===== src/rtl/pdp11_iopage_pkg.sv =====
// Shared iopage definitions: arbiter state encoding, device vectors, bus-request levels.
// Latency: n/a (constants and a width helper only).
// Backpressure: n/a.
package pdp11_iopage_pkg;

   // Arbiter handshake states
   typedef enum logic [1:0] {
      ST_IDLE = 2'd0,
      ST_REQ  = 2'd1,
      ST_ACK  = 2'd2
   } arb_state_t;

   // Fixed interrupt vectors of the iopage devices
   localparam logic [7:0] VEC_KW11L = 8'o100;
   localparam logic [7:0] VEC_TTI   = 8'o60;
   localparam logic [7:0] VEC_TTO   = 8'o64;
   localparam logic [7:0] VEC_RK    = 8'o220;

   // Bus-request levels
   localparam logic [2:0] BR4 = 3'd4;
   localparam logic [2:0] BR5 = 3'd5;
   localparam logic [2:0] BR6 = 3'd6;
   localparam logic [2:0] BR7 = 3'd7;

   // Width of a device index; a single device still needs one bit
   function automatic int idx_width(input int n);
      return (n > 1) ? $clog2(n) : 1;
   endfunction

endpackage


===== src/rtl/int_arb_pick.sv =====
// Combinational priority pick: highest level among requests above cpu_ipl, lowest index on ties.
// Latency: zero cycles, purely combinational.
// Backpressure: none; the caller decides when to sample the result.
module int_arb_pick
   import pdp11_iopage_pkg::*;
#(
   parameter  int NDEV = 4,
   localparam int IW   = idx_width(NDEV)
) (
   input  logic [NDEV-1:0]   req,
   input  logic [3*NDEV-1:0] lvl,
   input  logic [2:0]        cpu_ipl,
   output logic              any,
   output logic [IW-1:0]     win_idx,
   output logic [2:0]        win_lvl
);

   logic [2:0] lvl_i;

   // Scan upward; only a strictly higher level displaces the current best, so ties keep the lower index
   always_comb begin
      any     = 1'b0;
      win_idx = '0;
      win_lvl = '0;
      lvl_i   = '0;
      for (int i = 0; i < NDEV; i++) begin
         lvl_i = lvl[3*i +: 3];
         if (req[i] && (lvl_i > cpu_ipl) && (!any || (lvl_i > win_lvl))) begin
            any     = 1'b1;
            win_idx = IW'(i);
            win_lvl = lvl_i;
         end
      end
   end

endmodule


===== src/rtl/iopage_int_arb.sv =====
// Interrupt arbiter between iopage devices and the CPU: pick, request/acknowledge handshake, device ack pulse.
// Latency: interrupt rises one cycle after an eligible request; dev_ack pulses on the edge that sees int_ack.
// Backpressure: CPU holds int_ack until interrupt drops; no new request is evaluated until int_ack falls.
module iopage_int_arb
   import pdp11_iopage_pkg::*;
#(
   parameter int NDEV = 4,
   // Device 0 in the LSBs: devices 0,1 at BR4, device 2 at BR5, device 3 at BR6
   parameter logic [3*NDEV-1:0] DEV_IPL = {BR6, BR5, BR4, BR4}
) (
   input  logic              clk,
   input  logic              reset,
   input  logic [NDEV-1:0]   dev_int,
   input  logic [8*NDEV-1:0] dev_vector,
   input  logic [2:0]        cpu_ipl,
   input  logic              int_ack,
   output logic              interrupt,
   output logic [7:0]        vector,
   output logic [2:0]        int_ipl,
   output logic [NDEV-1:0]   dev_ack
);

   localparam int IW = idx_width(NDEV);

   arb_state_t    state;
   logic [IW-1:0] win_q;
   logic          pick_any;
   logic [IW-1:0] pick_idx;
   logic [2:0]    pick_lvl;
   logic [2:0]    win_lvl_cur;
   logic          win_elig;
   logic          take_pick;

   int_arb_pick #(
      .NDEV    (NDEV)
   ) u_pick (
      .req     (dev_int),
      .lvl     (DEV_IPL),
      .cpu_ipl (cpu_ipl),
      .any     (pick_any),
      .win_idx (pick_idx),
      .win_lvl (pick_lvl)
   );

   // The latched winner stays eligible only while it still requests above the CPU priority
   assign win_lvl_cur = DEV_IPL[3*win_q +: 3];
   assign win_elig    = dev_int[win_q] && (win_lvl_cur > cpu_ipl);

   // Decide whether this edge loads a new winner; int_ack in REQ overrides both withdrawal and preemption
   always_comb begin
      take_pick = 1'b0;
      case (state)
         ST_IDLE: take_pick = pick_any;
         ST_REQ:  take_pick = !int_ack && pick_any && (!win_elig || (pick_lvl > int_ipl));
         default: take_pick = 1'b0;
      endcase
   end

   // Handshake FSM with registered outputs; vector is re-sampled only when the winner changes
   always_ff @(posedge clk or posedge reset) begin
      if (reset) begin
         state     <= ST_IDLE;
         win_q     <= '0;
         interrupt <= 1'b0;
         vector    <= '0;
         int_ipl   <= '0;
         dev_ack   <= '0;
      end else begin
         dev_ack <= '0;
         if (take_pick) begin
            win_q   <= pick_idx;
            vector  <= dev_vector[8*pick_idx +: 8];
            int_ipl <= pick_lvl;
         end
         case (state)
            ST_IDLE: begin
               if (pick_any) begin
                  interrupt <= 1'b1;
                  state     <= ST_REQ;
               end
            end
            ST_REQ: begin
               if (int_ack) begin
                  dev_ack   <= NDEV'(1) << win_q;
                  interrupt <= 1'b0;
                  state     <= ST_ACK;
               end else if (!win_elig && !pick_any) begin
                  interrupt <= 1'b0;
                  state     <= ST_IDLE;
               end
            end
            ST_ACK: begin
               if (!int_ack) begin
                  state <= ST_IDLE;
               end
            end
            default: begin
               interrupt <= 1'b0;
               state     <= ST_IDLE;
            end
         endcase
      end
   end

endmodule

===== config.mk =====
export PLATFORM = ihp-sg13g2
export DESIGN_NAME = iopage_int_arb
export DESIGN_NICKNAME = d
export VERILOG_FILES = /design/src/rtl/pdp11_iopage_pkg.sv /design/src/rtl/int_arb_pick.sv /design/src/rtl/iopage_int_arb.sv
export SDC_FILE = /design/constraint.sdc
export NUM_CORES = 1
export LEC_CHECK = 0
export ABC_CLOCK_PERIOD_IN_PS = 2900
export BUFFER_PORTS_ARGS = -buffer_cell sg13g2_buf_4
export CORE_MARGIN = 25
export CORE_UTILIZATION = 60
export CTS_CLUSTER_DIAMETER = 50
export DETAILED_ROUTE_END_ITERATION = 6
export PLACE_DENSITY = 0.89
export REMOVE_ABC_BUFFERS = 1
export SLEW_MARGIN = 20
export SYNTH_ARGS = -nofsm -noshare
export SYNTH_HDL_FRONTEND = slang
export SYNTH_HIERARCHICAL = 1
export SYNTH_SLANG_ARGS = --single-unit
export TNS_END_PERCENT = 5

===== constraint.sdc =====
create_clock -name clk -period 2.9 [get_ports clk]
set_input_delay 0.58 -clock clk [delete_from_list [all_inputs] [get_ports clk]]
set_output_delay 0.58 -clock clk [all_outputs]
set_load 0.02 [all_outputs]

# Word level (Yosys, flattened, before mapping)
# Cells that the tools add are included.
[classes]
muxes = 25
bitwise = 1
shift = 3
eq_ne = 5
mul = 1
magnitude_cmp = 9
n_reduce_logical = 24
[op_table]
columns = ["cell", "n"]
rows = [
  ["indexed part select 32 x 6 -> 8 bit", 1],
  ["greater-than comparator 3 bit, first input constant", 6],
  ["2-to-1 mux 2 bit", 6],
  ["2-to-1 mux 3 bit", 4],
  ["indexed part select 12 x 5 -> 3 bit, first input constant", 1],
  ["logical AND 1 bit", 11],
  ["2-to-1 mux 1 bit", 9],
  ["2-to-1 mux 4 bit", 2],
  ["greater-than comparator 3 bit", 2],
  ["logical NOT 1 bit", 6],
  ["case mux 2 bit (3 select lines)", 1],
  ["AND reduction 3 bit", 2],
  ["logical OR 1 bit", 4],
  ["multiplier 2 x 2 -> 4 bit, first input constant", 1],
  ["inequality test 2 bit, second input constant", 2],
  ["left shift 1 x 2 -> 4 bit, first input constant", 1],
  ["< comparator 2 x 3 -> 1 bit, second input constant", 1],
  ["inequality test 3 bit, second input constant", 1],
  ["case mux 1 bit (3 select lines)", 1],
  ["binary-select mux 1 bit (select 2 bit)", 1],
  ["== test 2 x 1 -> 1 bit, second input constant", 1],
  ["== test 2 bit, second input constant", 1],
  ["logical NOT 2 bit", 1],
  ["case mux 1 bit (2 select lines)", 1],
  ["NOT 1 bit", 1],
]
[word_totals]
wordCells = 74
ff_bits = 20
out_inout_bits = 16
in_bits = 42

# Longest topological paths before layout
# Gate-level depths: netlist of the first run.
[depth]
depth_word = 20
depth_mapped = 17
mapped_depth_nobuf = 15

# Modules after synthesis
# Netlist of the first run, hierarchy kept.
[by_module_without_submodules]
columns = ["module", "seq_area_each_um2", "n_inst", "cells_per_inst", "area_per_inst_um2"]
rows = [
  ["iopage_int_arb", 979.8, 1, 143, 2387.8],
  ["int_arb_pick", 0.0, 1, 138, 1319.0],
]

# Worst setup path after synthesis of the first run
# Ideal clock, no wire load.
[synth_path]
path_kind = "input -> register"
from = "input cpu_ipl[2]"
to = "register vector[0]"
cell_stages = 13
path_buffers = 2
setup_time_ps = 122
arrival_time_ps = 1929
required_time_ps = 2778
slack_ps = 849
path_cell_list = "buf_16 inv_1 a221oi_1 or3_1 o21ai_1 nor2_1 o21ai_1 nand2b_1 a221oi_1 and2_2 buf_8 nand3_1 nand4_1"
[synth_between]
elab_chain_len = 19
word_cells_on_any_way = 39
cone_classes = "8 x order compare; 1 x shift; 12 x mux; 18 x reduce/logical"
[synth_lines]
columns = ["item", "line_no", "text"]
rows = [
  ["start: declaration", "iopage_int_arb.sv:15", "input logic [2:0] cpu_ipl,"],
  ["greater-than comparator 3 bit", "int_arb_pick.sv:28", "if (req[i] && (lvl_i > cpu_ipl) && (!any || (lvl_i > win_lvl))) begin"],
  ["logical AND 1 bit", "int_arb_pick.sv:28", ""],
  ["2-to-1 mux 3 bit / 2-to-1 mux 1 bit (equally long branches)", "int_arb_pick.sv:28", ""],
  ["greater-than comparator 3 bit / logical NOT 1 bit (equally long branches)", "int_arb_pick.sv:28", ""],
  ["logical OR 1 bit", "int_arb_pick.sv:28", ""],
  ["logical AND 1 bit", "int_arb_pick.sv:28", ""],
  ["2-to-1 mux 3 bit / 2-to-1 mux 1 bit (equally long branches)", "int_arb_pick.sv:28", ""],
  ["greater-than comparator 3 bit / logical NOT 1 bit (equally long branches)", "int_arb_pick.sv:28", ""],
  ["(+4 left out)", "-", ""],
  ["logical OR 1 bit", "int_arb_pick.sv:28", ""],
  ["logical AND 1 bit", "int_arb_pick.sv:28", ""],
  ["2-to-1 mux 3 bit (*)", "int_arb_pick.sv:28", ""],
  ["via pick_lvl[2]", "iopage_int_arb.sv:29", "logic [2:0] pick_lvl;"],
  ["greater-than comparator 3 bit (*)", "iopage_int_arb.sv:54", "ST_REQ: take_pick = !int_ack && pick_any && (!win_elig || (pick_lvl > int_ipl));"],
  ["logical OR 1 bit (*)", "iopage_int_arb.sv:54", ""],
  ["logical AND 1 bit (*)", "iopage_int_arb.sv:54", ""],
  ["case mux 1 bit (2 select lines) (*)", "iopage_int_arb.sv:52", "case (state)"],
  ["end signal: assignment", "iopage_int_arb.sv:72", "vector <= dev_vector[8*pick_idx +: 8];"],
  ["end: declaration", "iopage_int_arb.sv:18", "output logic [7:0] vector,"],
]
# Mark *: on every way through the listed nets, which the timed path passes. The rest lies on a longest branch.
# A chain may end at the register's enable or synchronous reset.

# Worst setup path in the final report of the first run
[layout_path]
from = "input cpu_ipl[2]"
to = "register vector[3]"
# Same word-level chain as after synthesis.

==> summary.txt, run 1 <==
Run status
  – Run status: complete, no violations

Job
  – Maxcap violations: 0

GRT
  – GR Overflow Total: 0
  – First-pass GRT wire length: around 14000 um
  – Initial antenna violation count: 0
  – Via count of the first global-routing pass: around 2200
  – Largest net degree at the start of global routing: 9
  – Gr usage total: 0.07269

Worst setup path
  – Worst setup EP type: flop
  – Worst-path fanout max: 8
  – Critical path data arrival time: around 2.4 ns
  – Critical-path top delay cell: a221oi_1
  – CP Launch Type: input pin
  – Worst Path Buf+Inv: 4
  – WS Path Type: in -> reg
  – Crit path max-delay family: simple AND/OR/NAND/NOR gates
  – CP Data Required Time: roughly 3 ns
  – Worst stage delay on the critical path: 0.21 ns
  – CP cell instances: buf_4 > buf_1 > inv_1 > a221oi_1 > or3_1 > o21ai_1 > nor2_1 > o21ai_1 > nand2b_1 > a221oi_1 > and2_2 > buf_1 > nand3_1 > nand4_1

Clock network
  – Sink Count: 20
  – Register clock-pin slew on the reported worst setup and hold paths: 0.04 ns
  – Num CTS Buffers: 5
  – Post-CTS Resized: 0
  – Max Root-Sink Buffers: 2
  – CTS tree: done
  – H-tree depth: 2
  – Hold Buf Count CTS: 0
  – Root Buffer: buf_4
  – Post CTS Setup Buffer Count: 0
  – Skew-Pair Late Insertion Delay: ~0.18 ns

Placed design
  – Hpwl dp: around 7600 um
  – RD Place Congestion: a little over 0.5
  – I/O Buffers: between 50 and 60

Synth
  – Netlist Area Pre-Place: approximately 3700 um2
  – Flops & latches, synth: 20
  – Yosys Warn Count: 4
  – Avg Cell Area, Syn: ~13 um2
  – Sequential share of the synthesized area: 0.2643
  – Netlist cell types: 38
  – Syn Inst Count: roughly 280

Routing
  – Via count: 2294
  – Post-DRT Antenna Nets: 0
  – Drt pass-1 iters: 4
  – Vias/cell: between 5 and 6
  – Iter 0 DRT Violations: 165
  – Total Wirelength: 8577 um
  – Drt drc: 0
  – DR WL/cell: 22.05 um

Layout
  – Share of cells above drive strength 1: 0.1851
  – ANT cells: 0
  – Layout area overhead: 30.79%
  – Fin nets: 433

Power and ir drop
  – Pwr Total: around 1.4 mW
  – P_leak: 93.21 nW
  – VDD IR max: between 2 and 2.5 mV
  – PwrDens: roughly 280 nW/um2

Floorplan
  – Ports: 58
  – # rows: 20
  – DIE AREA: between 15000 and 20000 um2
  – Die X: ~130 um
  – Starting Density: 0.6306
  – Height of the die: about 130 um
  – Num tapcells: 0
  – Core area: ~6000 um2

STA
  – Hold Slack: roughly 0.34 ns
  – Max-fanout violation count: 0
  – Slew @ Worst Pin: 0.3462 ns
  – Final period util: 0.8210
  – RSZ-0062 raised after global routing: no
  – Minimum clock period: ~2.4 ns
  – Final hold vios: 0
  – Fin Setup TNS: 0 ns
  – Max-slew violation count: 0
  – Final setup viols: 0
  – Clock Skew: between 0.005 and 0.006 ns
  – Max_slew headroom: 0.8619
  – Max Clk Rate: between 400 and 500 MHz

Worst hold path
  – Worst Hold Class: reg -> reg
cell families (layout without fill, tap and decap cells):
logic type,Yosys count,count (layout),synth area share
compound gates,44,44,0.1267
xor+xnor,1,1,0.003916
buf+inv,34,97,0.08175
flops,20,20,0.2643
mux,11,11,0.1023
other cells,2,47,0.003916
simple gates,169,169,0.4170
worst paths after layout:
path                                 start    endpoint  slack, ns  depth (start not counted)
min in group asynchronous            reset   vector[5]       0.71                          2
worst max-delay path            cpu_ipl[2]   vector[3]       0.52                         14
worst max register to register    state[1]   vector[3]       1.63                          6
worst min-delay path             interrupt   interrupt       0.34                          2
max in group asynchronous            reset  dev_ack[0]       1.90                          3
worst min register to register   interrupt   interrupt       0.34                          2
stage by stage:
step | setup slack [ns] | instances | area, um2 | utilization
2_1_floorplan | 0.8407 | 313 | 3845 | -
3_3_place_gp | 0.4974 | 384 | 4776 | 0.8123
3_5_place_dp | 0.3774 | 384 | 4776 | 0.8123
4_1_cts | 0.5508 | 389 | 4848 | 0.8247
5_1_grt | 0.2967 | 389 | 4848 | 0.8247
6_report | 0.5191 | 389 | 4848 | 0.8247
synth_stat cells, drive strengths merged:
library cell | number | share of area
tiehi | 1 | 0.0020
nand3 | 45 | 0.11
a21oi | 16 | 0.042
nor2b | 9 | 0.022
nand2 | 36 | 0.071
buf | 13 | 0.051
nor3 | 6 | 0.017
xor2 | 1 | 0.0039
nand4 | 16 | 0.047
mux4 | 9 | 0.093
nor4 | 2 | 0.0059
mux2 | 2 | 0.0098
a21o | 3 | 0.010
nand2b | 12 | 0.032
or2 | 5 | 0.013
a22oi | 3 | 0.0088
inv | 21 | 0.031
and3 | 6 | 0.021
or3 | 1 | 0.0034
nand3b | 2 | 0.0069
and2 | 10 | 0.025
dfrbpq | 20 | 0.26
nor2 | 16 | 0.031
or4 | 3 | 0.012
a221oi | 8 | 0.031
o21ai | 14 | 0.034
tielo | 1 | 0.0020
tightest hold or removal path: cells and delay by family, from the launching register on:
kind | cells | cell delay (ns)
flip-flops | 1 | 0.19
AO/OA/AOI/OAI | 2 | 0.12
area by class of cell:
cell class,count,area (um2)
multi-input combinational,225,2410
tie,47,341.1
clock buffer,5,72.58
fill,271,1031
sequential,20,979.8
inverter,21,114.3
timing repair buffer,71,930.8
report_power, final:
part / switching [mW] / internal (mW)
clock network: 0.0529 / 0.0632
logic: 0.343 / 0.297
registers: 0.0812 / 0.540
total: 0.477 / 0.900
state kept, by name (all words and copies together) (netlist names):
register   flops
interrupt      1
vector         8
state          2
dev_ack        4
int_ipl        3
win_q          2
placed cells by master, fill, tap and decap left out, types with 8 or more instances in the layout:
cell type / instances
buf_1: 13
nand3_1: 45
buf_4: 62
a21oi_1: 14
nor2_1: 16
nand2_1: 35
nand4_1: 16
nand2b_1: 10
inv_1: 21
tielo: 22
dfrbpq_1: 20
mux4_1: 9
o21ai_1: 14
nor2b_1: 9
and2_1: 9
tiehi: 25
a221oi_1: 8
routing by layer:
layer	vias to the layer above	wire, um	GRT usage
Metal1	1212	-	-
Metal2	994	5096	0.2159
Metal5	-	0	0
Metal3	88	2932	0.08920
Metal4	0	547	0.001153
Power figures use the tool's default switching activity.
==> run 2, diff against run 1 <==
ABC_CLOCK_PERIOD_IN_PS = 2100   (was 2900)
CORE_UTILIZATION = 50   (was 60)
PLACE_DENSITY = 0.79   (was 0.89)
clock period = 2.1 ns   (was 2.9 ns; I/O delays follow)
==> run 2 against run 1 <==
Against the previous run: final cell count rose by 3.3%; sequential power up 38%; sequential share of layout area down 0.55 points; flip-flop and latch count did not move; register-to-register slack lost 0.75 ns; clock skew decreased by 0.0038 ns; global-route usage shrank 0.90 points; via count down 0.35%; worst setup slack got worse by 0.33 ns; count of clock-buffer cells in the layout is the same; die area grew 12%; non-clock buffer count is 13 higher; critical endpoint is now vector[0].
==> summary.txt, run 2 (synthesis gave the netlist of run 1 again) <==
Placed design
  – RD Place Congestion: 0.4899 (was 0.5155)
  – Hpwl dp: 7443 um (was 7628 um)
  – I/O Buffers: 57 (unchanged)

Power and ir drop
  – NetSw: 0.6595 mW (was 0.4773 mW)
  – P_leak: 159.1 nW (was 93.21 nW)
  – Sequential power share: 0.443 (was 0.451)
  – Pwr Total: 1.937 mW (was 1.377 mW)
  – VDD IR max: 3.706 mV (was 2.361 mV)
  – Clk pwr share: 0.083 (was 0.084)
  – PwrDens: 388.7 nW/um2 (was 284.1 nW/um2)
  – Net Sw Frac: 0.3404 (was 0.3465)
  – Pint: 1.278 mW (was 0.9001 mW)
  – Combinational power share: 0.474 (was 0.465)

STA
  – Final hold vios: 0 (unchanged)
  – Clock Skew: 0.001773 ns (was 0.005611 ns)
  – RSZ-0062 raised after global routing: no (unchanged)
  – Hold Slack: 0.3404 ns (was 0.3411 ns)
  – Final period util: 0.9114
  – Max_slew headroom: 0.8667 (was 0.8619)
  – Slew @ Worst Pin: 0.3342 ns (was 0.3462 ns)
  – Max Clk Rate: between 500 and 600 MHz
  – Max-slew violation count: 0 (unchanged)
  – Minimum clock period: 1.914 ns
  – Final setup viols: 0 (unchanged)
  – Max-fanout violation count: 0 (unchanged)

Layout
  – Layout area overhead: 34.46% (was 30.79%)
  – Top flop regs: vector: 8 flops, dev_ack: 4 flops, int_ipl: 3 flops (unchanged)
  – Most frequent cells in the layout: 63 x buf_4, 45 x nand3_1, 35 x nand2_1 (was 62 x buf_4, 45 x nand3_1, 35 x nand2_1)
  – Most flop-heavy register: vector (unchanged)
  – Share of cells above drive strength 1: 0.1891 (was 0.1851)
  – Commonest non-fill, non-tap cell in the layout: buf_4 (unchanged)
  – Max reg flops: 8 (unchanged)
  – Fin nets: 446 (was 433)
  – ANT cells: 0 (unchanged)
  – Filler Cell Count: 377 (was 271)

Job
  – Maxcap violations: 0 (unchanged)

GRT
  – Largest net degree at the start of global routing: 9 (unchanged)
  – GR Overflow Total: 0 (unchanged)
  – Via count of the first global-routing pass: 2171 (was 2183)
  – First-pass GRT wire length: 13590 um (was 13630 um)
  – Initial antenna violation count: 0 (unchanged)
  – Gr usage total: 0.06365 (was 0.07269)

Floorplan
  – Die X: 136.1 um (was 128.6 um)
  – DIE AREA: 18520 um2 (was 16540 um2)
  – Ports: 58 (unchanged)
  – Height of the die: 136.1 um (was 128.6 um)
  – Core area: 7105 um2 (was 5879 um2)
  – Starting Density: 0.5217 (was 0.6306)
  – # rows: 22 (was 20)
  – Num tapcells: 0 (unchanged)

Clock network
  – Sink Count: 20 (unchanged)
  – Num CTS Buffers: 5 (unchanged)
  – Skew-Pair Late Insertion Delay: 0.18 ns (about the same)
  – Register clock-pin slew on the reported worst setup and hold paths: 0.04 ns (about the same)
  – CTS tree: done (unchanged)
  – Post-CTS Resized: 0 (unchanged)
  – Max Root-Sink Buffers: 2 (unchanged)
  – Root Buffer: buf_4 (unchanged)
  – H-tree depth: 2 (unchanged)

Run status
  – Run status: complete, no violations (unchanged)

Routing
  – Metal3 WL: 3121 um (was 2932 um)
  – Via count: 2286 (was 2294)
  – WL Metal2: 5217 um (was 5096 um)
  – Post-DRT Antenna Nets: 0 (unchanged)
  – Total Wirelength: 8563 um (was 8577 um)
  – Drt pass-1 iters: 4 (unchanged)
  – Iter 0 DRT Violations: 120 (was 165)
  – Drt drc: 0 (unchanged)
  – WL Metal4: 210 um (was 547 um)
  – DR WL/cell: 21.30 um (was 22.05 um)
  – Vias/cell: 5.687 (was 5.897)

Worst setup path
  – Worst setup EP type: flop (unchanged)
  – Worst-path fanout max: 8 (unchanged)
  – CP Launch Type: input pin (unchanged)
  – CP Data Required Time: 2.16 ns (was 2.95 ns)
  – Critical path data arrival time: 1.97 ns (was 2.43 ns)
  – WS Path Type: in -> reg (unchanged)

Worst hold path
  – Worst Hold Class: reg -> reg (unchanged)
[run 2: changes by cell type in the layout (fill, tap and decap cells not counted), sizes merged]
cell / change
buf: +13
[run 2: what timing repair did]
action | 4_1_cts | 5_1_grt
setup buffers | 0 | 4
endpoints found under the setup margin | 0 | 3
hold buffers | 0 | 0
[run 2: layout make-up]
type | instances | area, um2 | area share
Tie cell | 47 | 341.1 | 0.06844
Clock buffer | 5 | 72.58 | 0.01456
Inverter | 21 | 114.3 | 0.02293
Timing Repair Buffer | 84 | 1067 | 0.2141
Multi-Input combinational cell | 225 | 2410 | 0.4834
Sequential cell | 20 | 979.8 | 0.1966
[run 2: final timing paths]
path,startpoint,endpoint,slack (ns),cells after the start
max reg2reg,win_q[1],vector[0],0.88,6
max in group asynchronous,reset,win_q[0],1.16,4
min in group asynchronous,reset,vector[0],0.54,2
min reg2reg,interrupt,interrupt,0.34,2
min,interrupt,interrupt,0.34,2
max,cpu_ipl[1],vector[0],0.19,16
[run 2: metrics by stage]
stage,TNS [ns],area [um2],utilization,setup WS (ns),std cells
detailed placement,-0.006187,4883,0.6872,-0.006187,393
finish,0,4984,0.7015,0.1860,402
global placement,0,4883,0.6872,0.05098,393
global route,0,4984,0.7015,0.006378,402
floorplan,0,3845,-,0.2007,313
CTS,0,4955,0.6974,0.1775,398
[run 2: worst max-delay path, cell delays in order]
cell      delay (ns)
buf_4           0.08
inv_1           0.08
o21ai_1         0.07
a21oi_1         0.07
a21o_1          0.11
nand2_1         0.05
inv_1           0.04
o21ai_1         0.06
or2_1           0.10
o21ai_1         0.10
nor2b_1         0.11
a221oi_1        0.18
and2_2          0.19
buf_4           0.13
nand3_1         0.09
nand4_1         0.07
[run 2: power groups by stage]
stage	sequential, mW	clock, mW	combinational, mW
after floorplan	0.900	0	0.467
after global placement	0.861	0	0.872
after detailed placement	0.863	0	0.891
after CTS	0.860	0.164	0.892
after global routing	0.882	0.180	1.01
final	0.859	0.161	0.918
[run 2: layer usage]
layer | up-vias | global-route usage | part of all wire
Metal5 | - | 0 | 0.0016
Metal3 | 60 | 0.08258 | 0.36
Metal2 | 994 | 0.1839 | 0.61
Metal4 | 2 | 0.0002534 | 0.025
Metal1 | 1230 | - | -
==> run 3, diff against run 2 <==
CELL_PAD_IN_SITES_DETAIL_PLACEMENT = 1   (was default)
CELL_PAD_IN_SITES_GLOBAL_PLACEMENT = 1   (was default)
CORE_MARGIN = 22   (was 25)
CORE_UTILIZATION = 38   (was 50)
PLACE_DENSITY = 0.8   (was 0.79)
==> run 3 against run 2 <==
Against the previous run: core utilization decreased by 16 points; via count about the same; largest power group unchanged; total power increased by 2.9%; flip-flop and latch count unchanged.
==> summary.txt, run 3 (synthesis gave the netlist of run 1 again) <==
Run status
  – Run status: complete, no violations (unchanged)

Floorplan
  – Num tapcells: 0 (unchanged)
  – Ports: 58 (unchanged)
  – Core area: 9299 um2 (was 7105 um2)
  – Die X: 142.8 um (was 136.1 um)
  – Height of the die: 142.8 um (was 136.1 um)
  – Starting Density: 0.3986 (was 0.5217)
  – # rows: 25 (was 22)
  – DIE AREA: 20380 um2 (was 18520 um2)

Placed design
  – RD Place Congestion: 0.4707 (was 0.4899)
  – Placed cell area: 4903 um2 (was 4883 um2)
  – Hpwl dp: 8393 um (was 7443 um)
  – I/O Buffers: 57 (unchanged)
  – DP Worst Slack: -0.02372 ns (was -0.006187 ns)
  – Post-placement cell count: 393 (unchanged)

STA
  – Clock Skew: 0.005710 ns (was 0.001773 ns)
  – Slew @ Worst Pin: 0.3751 ns (was 0.3342 ns)
  – Max-fanout violation count: 0 (unchanged)
  – Hold Slack: 0.3605 ns (was 0.3404 ns)
  – Max_slew headroom: 0.8504 (was 0.8667)
  – RSZ-0062 raised after global routing: no (unchanged)
  – Post-layout worst setup margin: 0.1662 ns (was 0.1860 ns)
  – Final period util: 0.9208 (was 0.9114)
  – Minimum clock period: 1.934 ns (was 1.914 ns)
  – Max-slew violation count: 0 (unchanged)
  – Final hold vios: 0 (unchanged)
  – Max Clk Rate: 517.1 MHz (was 522.5 MHz)
  – Final setup viols: 0 (unchanged)

Worst setup path
  – Critical-path top delay cell: and2_2 (unchanged)
  – CP Launch Type: input pin (unchanged)
  – WS Path Type: in -> reg (unchanged)
  – Worst-path fanout max: 7 (was 8)
  – Critical path data arrival time: 1.98 ns (was 1.97 ns)
  – R2R Setup Slk: 0.85 ns (was 0.88 ns)
  – Cell mode on critical path: o21ai_1 (unchanged)
  – Worst stage delay on the critical path: 0.18 ns (was 0.19 ns)
  – Worst R2R Path Depth: 6 (unchanged)
  – Setup crit start: cpu_ipl[1] (unchanged)
  – Worst setup path end: int_ipl[1] (was vector[0])
  – Worst setup EP type: flop (unchanged)
  – Reg2reg start: win_q[1] (unchanged)
  – CP Data Required Time: 2.15 ns (was 2.16 ns)
  – CP cell instances: buf_4 > inv_1 > o21ai_1 > a21oi_1 > a21o_1 > nand2_1 > inv_1 > o21ai_1 > or2_1 > o21ai_1 > nand2b_1 > nand4_1 > and2_2 > buf_8 > nand3_1 > nand4_1 (was buf_4 > inv_1 > o21ai_1 > a21oi_1 > a21o_1 > nand2_1 > inv_1 > o21ai_1 > or2_1 > o21ai_1 > nor2b_1 > a221oi_1 > and2_2 > buf_4 > nand3_1 > nand4_1)
  – Worst R2R End: vector[5] (was vector[0])

Clock network
  – Hold Buf Count CTS: 0 (unchanged)
  – H-tree depth: 2 (unchanged)
  – Skew-Pair Late Insertion Delay: 0.19 ns (was 0.18 ns)
  – Root Buffer: buf_4 (unchanged)
  – Register clock-pin slew on the reported worst setup and hold paths: 0.04 ns (about the same)
  – Num CTS Buffers: 5 (unchanged)
  – Sink Count: 20 (unchanged)
  – CTS tree: done (unchanged)
  – Max Root-Sink Buffers: 2 (unchanged)

Layout
  – Post-Layout Cell Count: 401 (was 402)
  – Share of cells above drive strength 1: 0.1920 (was 0.1891)
  – ANT cells: 0 (unchanged)
  – Commonest non-fill, non-tap cell in the layout: buf_4 (unchanged)
  – Fin nets: 445 (was 446)
  – Design area: 5000 um2 (was 4984 um2)
  – Max reg flops: 8 (unchanged)
  – Most flop-heavy register: vector (unchanged)
  – Top flop regs: vector: 8 flops, dev_ack: 4 flops, int_ipl: 3 flops (unchanged)
  – Most frequent cells in the layout: 64 x buf_4, 45 x nand3_1, 35 x nand2_1 (was 63 x buf_4, 45 x nand3_1, 35 x nand2_1)
  – Layout area overhead: 34.90% (was 34.46%)

Power and ir drop
  – Pint: 1.299 mW (was 1.278 mW)
  – P_leak: 256.2 nW (was 159.1 nW)
  – VDD IR max: 4.153 mV (was 3.706 mV)
  – Clk pwr share: 0.085 (was 0.083)
  – Sequential power share: 0.432 (was 0.443)
  – Net Sw Frac: 0.3483 (was 0.3404)
  – Combinational power share: 0.483 (was 0.474)
  – NetSw: 0.6943 mW (was 0.6595 mW)
  – PwrDens: 398.6 nW/um2 (was 388.7 nW/um2)

Routing
  – Drt drc: 0 (unchanged)
  – Via count: 2284 (was 2286)
  – Total Wirelength: 9794 um (was 8563 um)
  – Iter 0 DRT Violations: 123 (was 120)
  – Vias/cell: 5.696 (was 5.687)
  – Drt pass-1 iters: 5 (was 4)
  – DR WL/cell: 24.42 um (was 21.30 um)
  – Post-DRT Antenna Nets: 0 (unchanged)

GRT
  – First-pass GRT wire length: 15070 um (was 13590 um)
  – Largest net degree at the start of global routing: 9 (unchanged)
  – Gr usage total: 0.06569 (was 0.06365)
  – GR Overflow Total: 0 (unchanged)
  – Via count of the first global-routing pass: 2291 (was 2171)
  – Initial antenna violation count: 0 (unchanged)

Worst hold path
  – Worst Hold Class: reg -> reg (unchanged)
  – Min-Delay Path Depth: 2 (unchanged)

Job
  – Maxcap violations: 0 (unchanged)
[run 3: cell types whose count changed in the layout (fill, tap and decap cells not counted)]
cell | before | now
buf_2 | 2 | 0
nor2_2 | 0 | 1
buf_8 | 2 | 3
nor2_1 | 16 | 15
buf_1 | 22 | 21
buf_4 | 63 | 64
[run 3: stage by stage]
step / TNS (ns) / power [mW] / util
2_1_floorplan: 0 / 1.367 / -
3_3_place_gp: 0 / 1.788 / 0.5272
3_5_place_dp: -0.02540 / 1.818 / 0.5272
4_1_cts: 0 / 1.989 / 0.5350
5_1_grt: 0 / 2.117 / 0.5378
6_report: 0 / 1.993 / 0.5378
[run 3: worst max-delay path, delay by kind of cell]
kind | cells | cell delay (ns)
compound gates | 5 | 0.43
buf+inv | 4 | 0.32
simple gates | 7 | 0.81
[run 3: metal layers]
| layer | vias up | wire (um) | global-route usage | share of wire |
|---|---|---|---|---|
| Metal2 | 1018 | 6336 | 0.1934 | 0.65 |
| Metal1 | 1236 | - | - | - |
| Metal5 | - | 0 | 0 | 0 |
| Metal3 | 30 | 3340 | 0.08369 | 0.34 |
| Metal4 | 0 | 117 | 0 | 0.012 |
[run 3: final cells by class]
class	instances	area (um2)
clock buffers	5	72.58
flip-flops and latches	20	979.8
fillers	684	4298
repair buffers	83	1080
tie cells	47	341.1
inverters	21	114.3
multi-input cells	225	2413
[run 3: power by group through the flow]
stage | Sequential [mW] | Clock [mW] | Combinational, mW
after floorplan | 0.900 | 0 | 0.467
after detailed placement | 0.867 | 0 | 0.951
after global routing | 0.874 | 0.189 | 1.05
final | 0.860 | 0.170 | 0.963
after CTS | 0.861 | 0.175 | 0.954
after global placement | 0.859 | 0 | 0.929
[run 3: what timing repair did]
| action | CTS | global route |
|---|---|---|
| gates resized for setup | 0 | 1 |
| setup buffers | 0 | 3 |
| endpoints found under the hold margin | 0 | 0 |
| endpoints found under the setup margin | 0 | 6 |
[run 3: worst min path at each step]
stage	start	slack [ns]	end
after floorplan	state[1]	0.31	dev_ack[0]
after global placement	interrupt	0.34	interrupt
after detailed placement	state[1]	0.34	dev_ack[0]
after CTS	state[1]	0.36	dev_ack[0]
after global routing	state[1]	0.38	dev_ack[0]
final	vector[2]	0.36	vector[2]
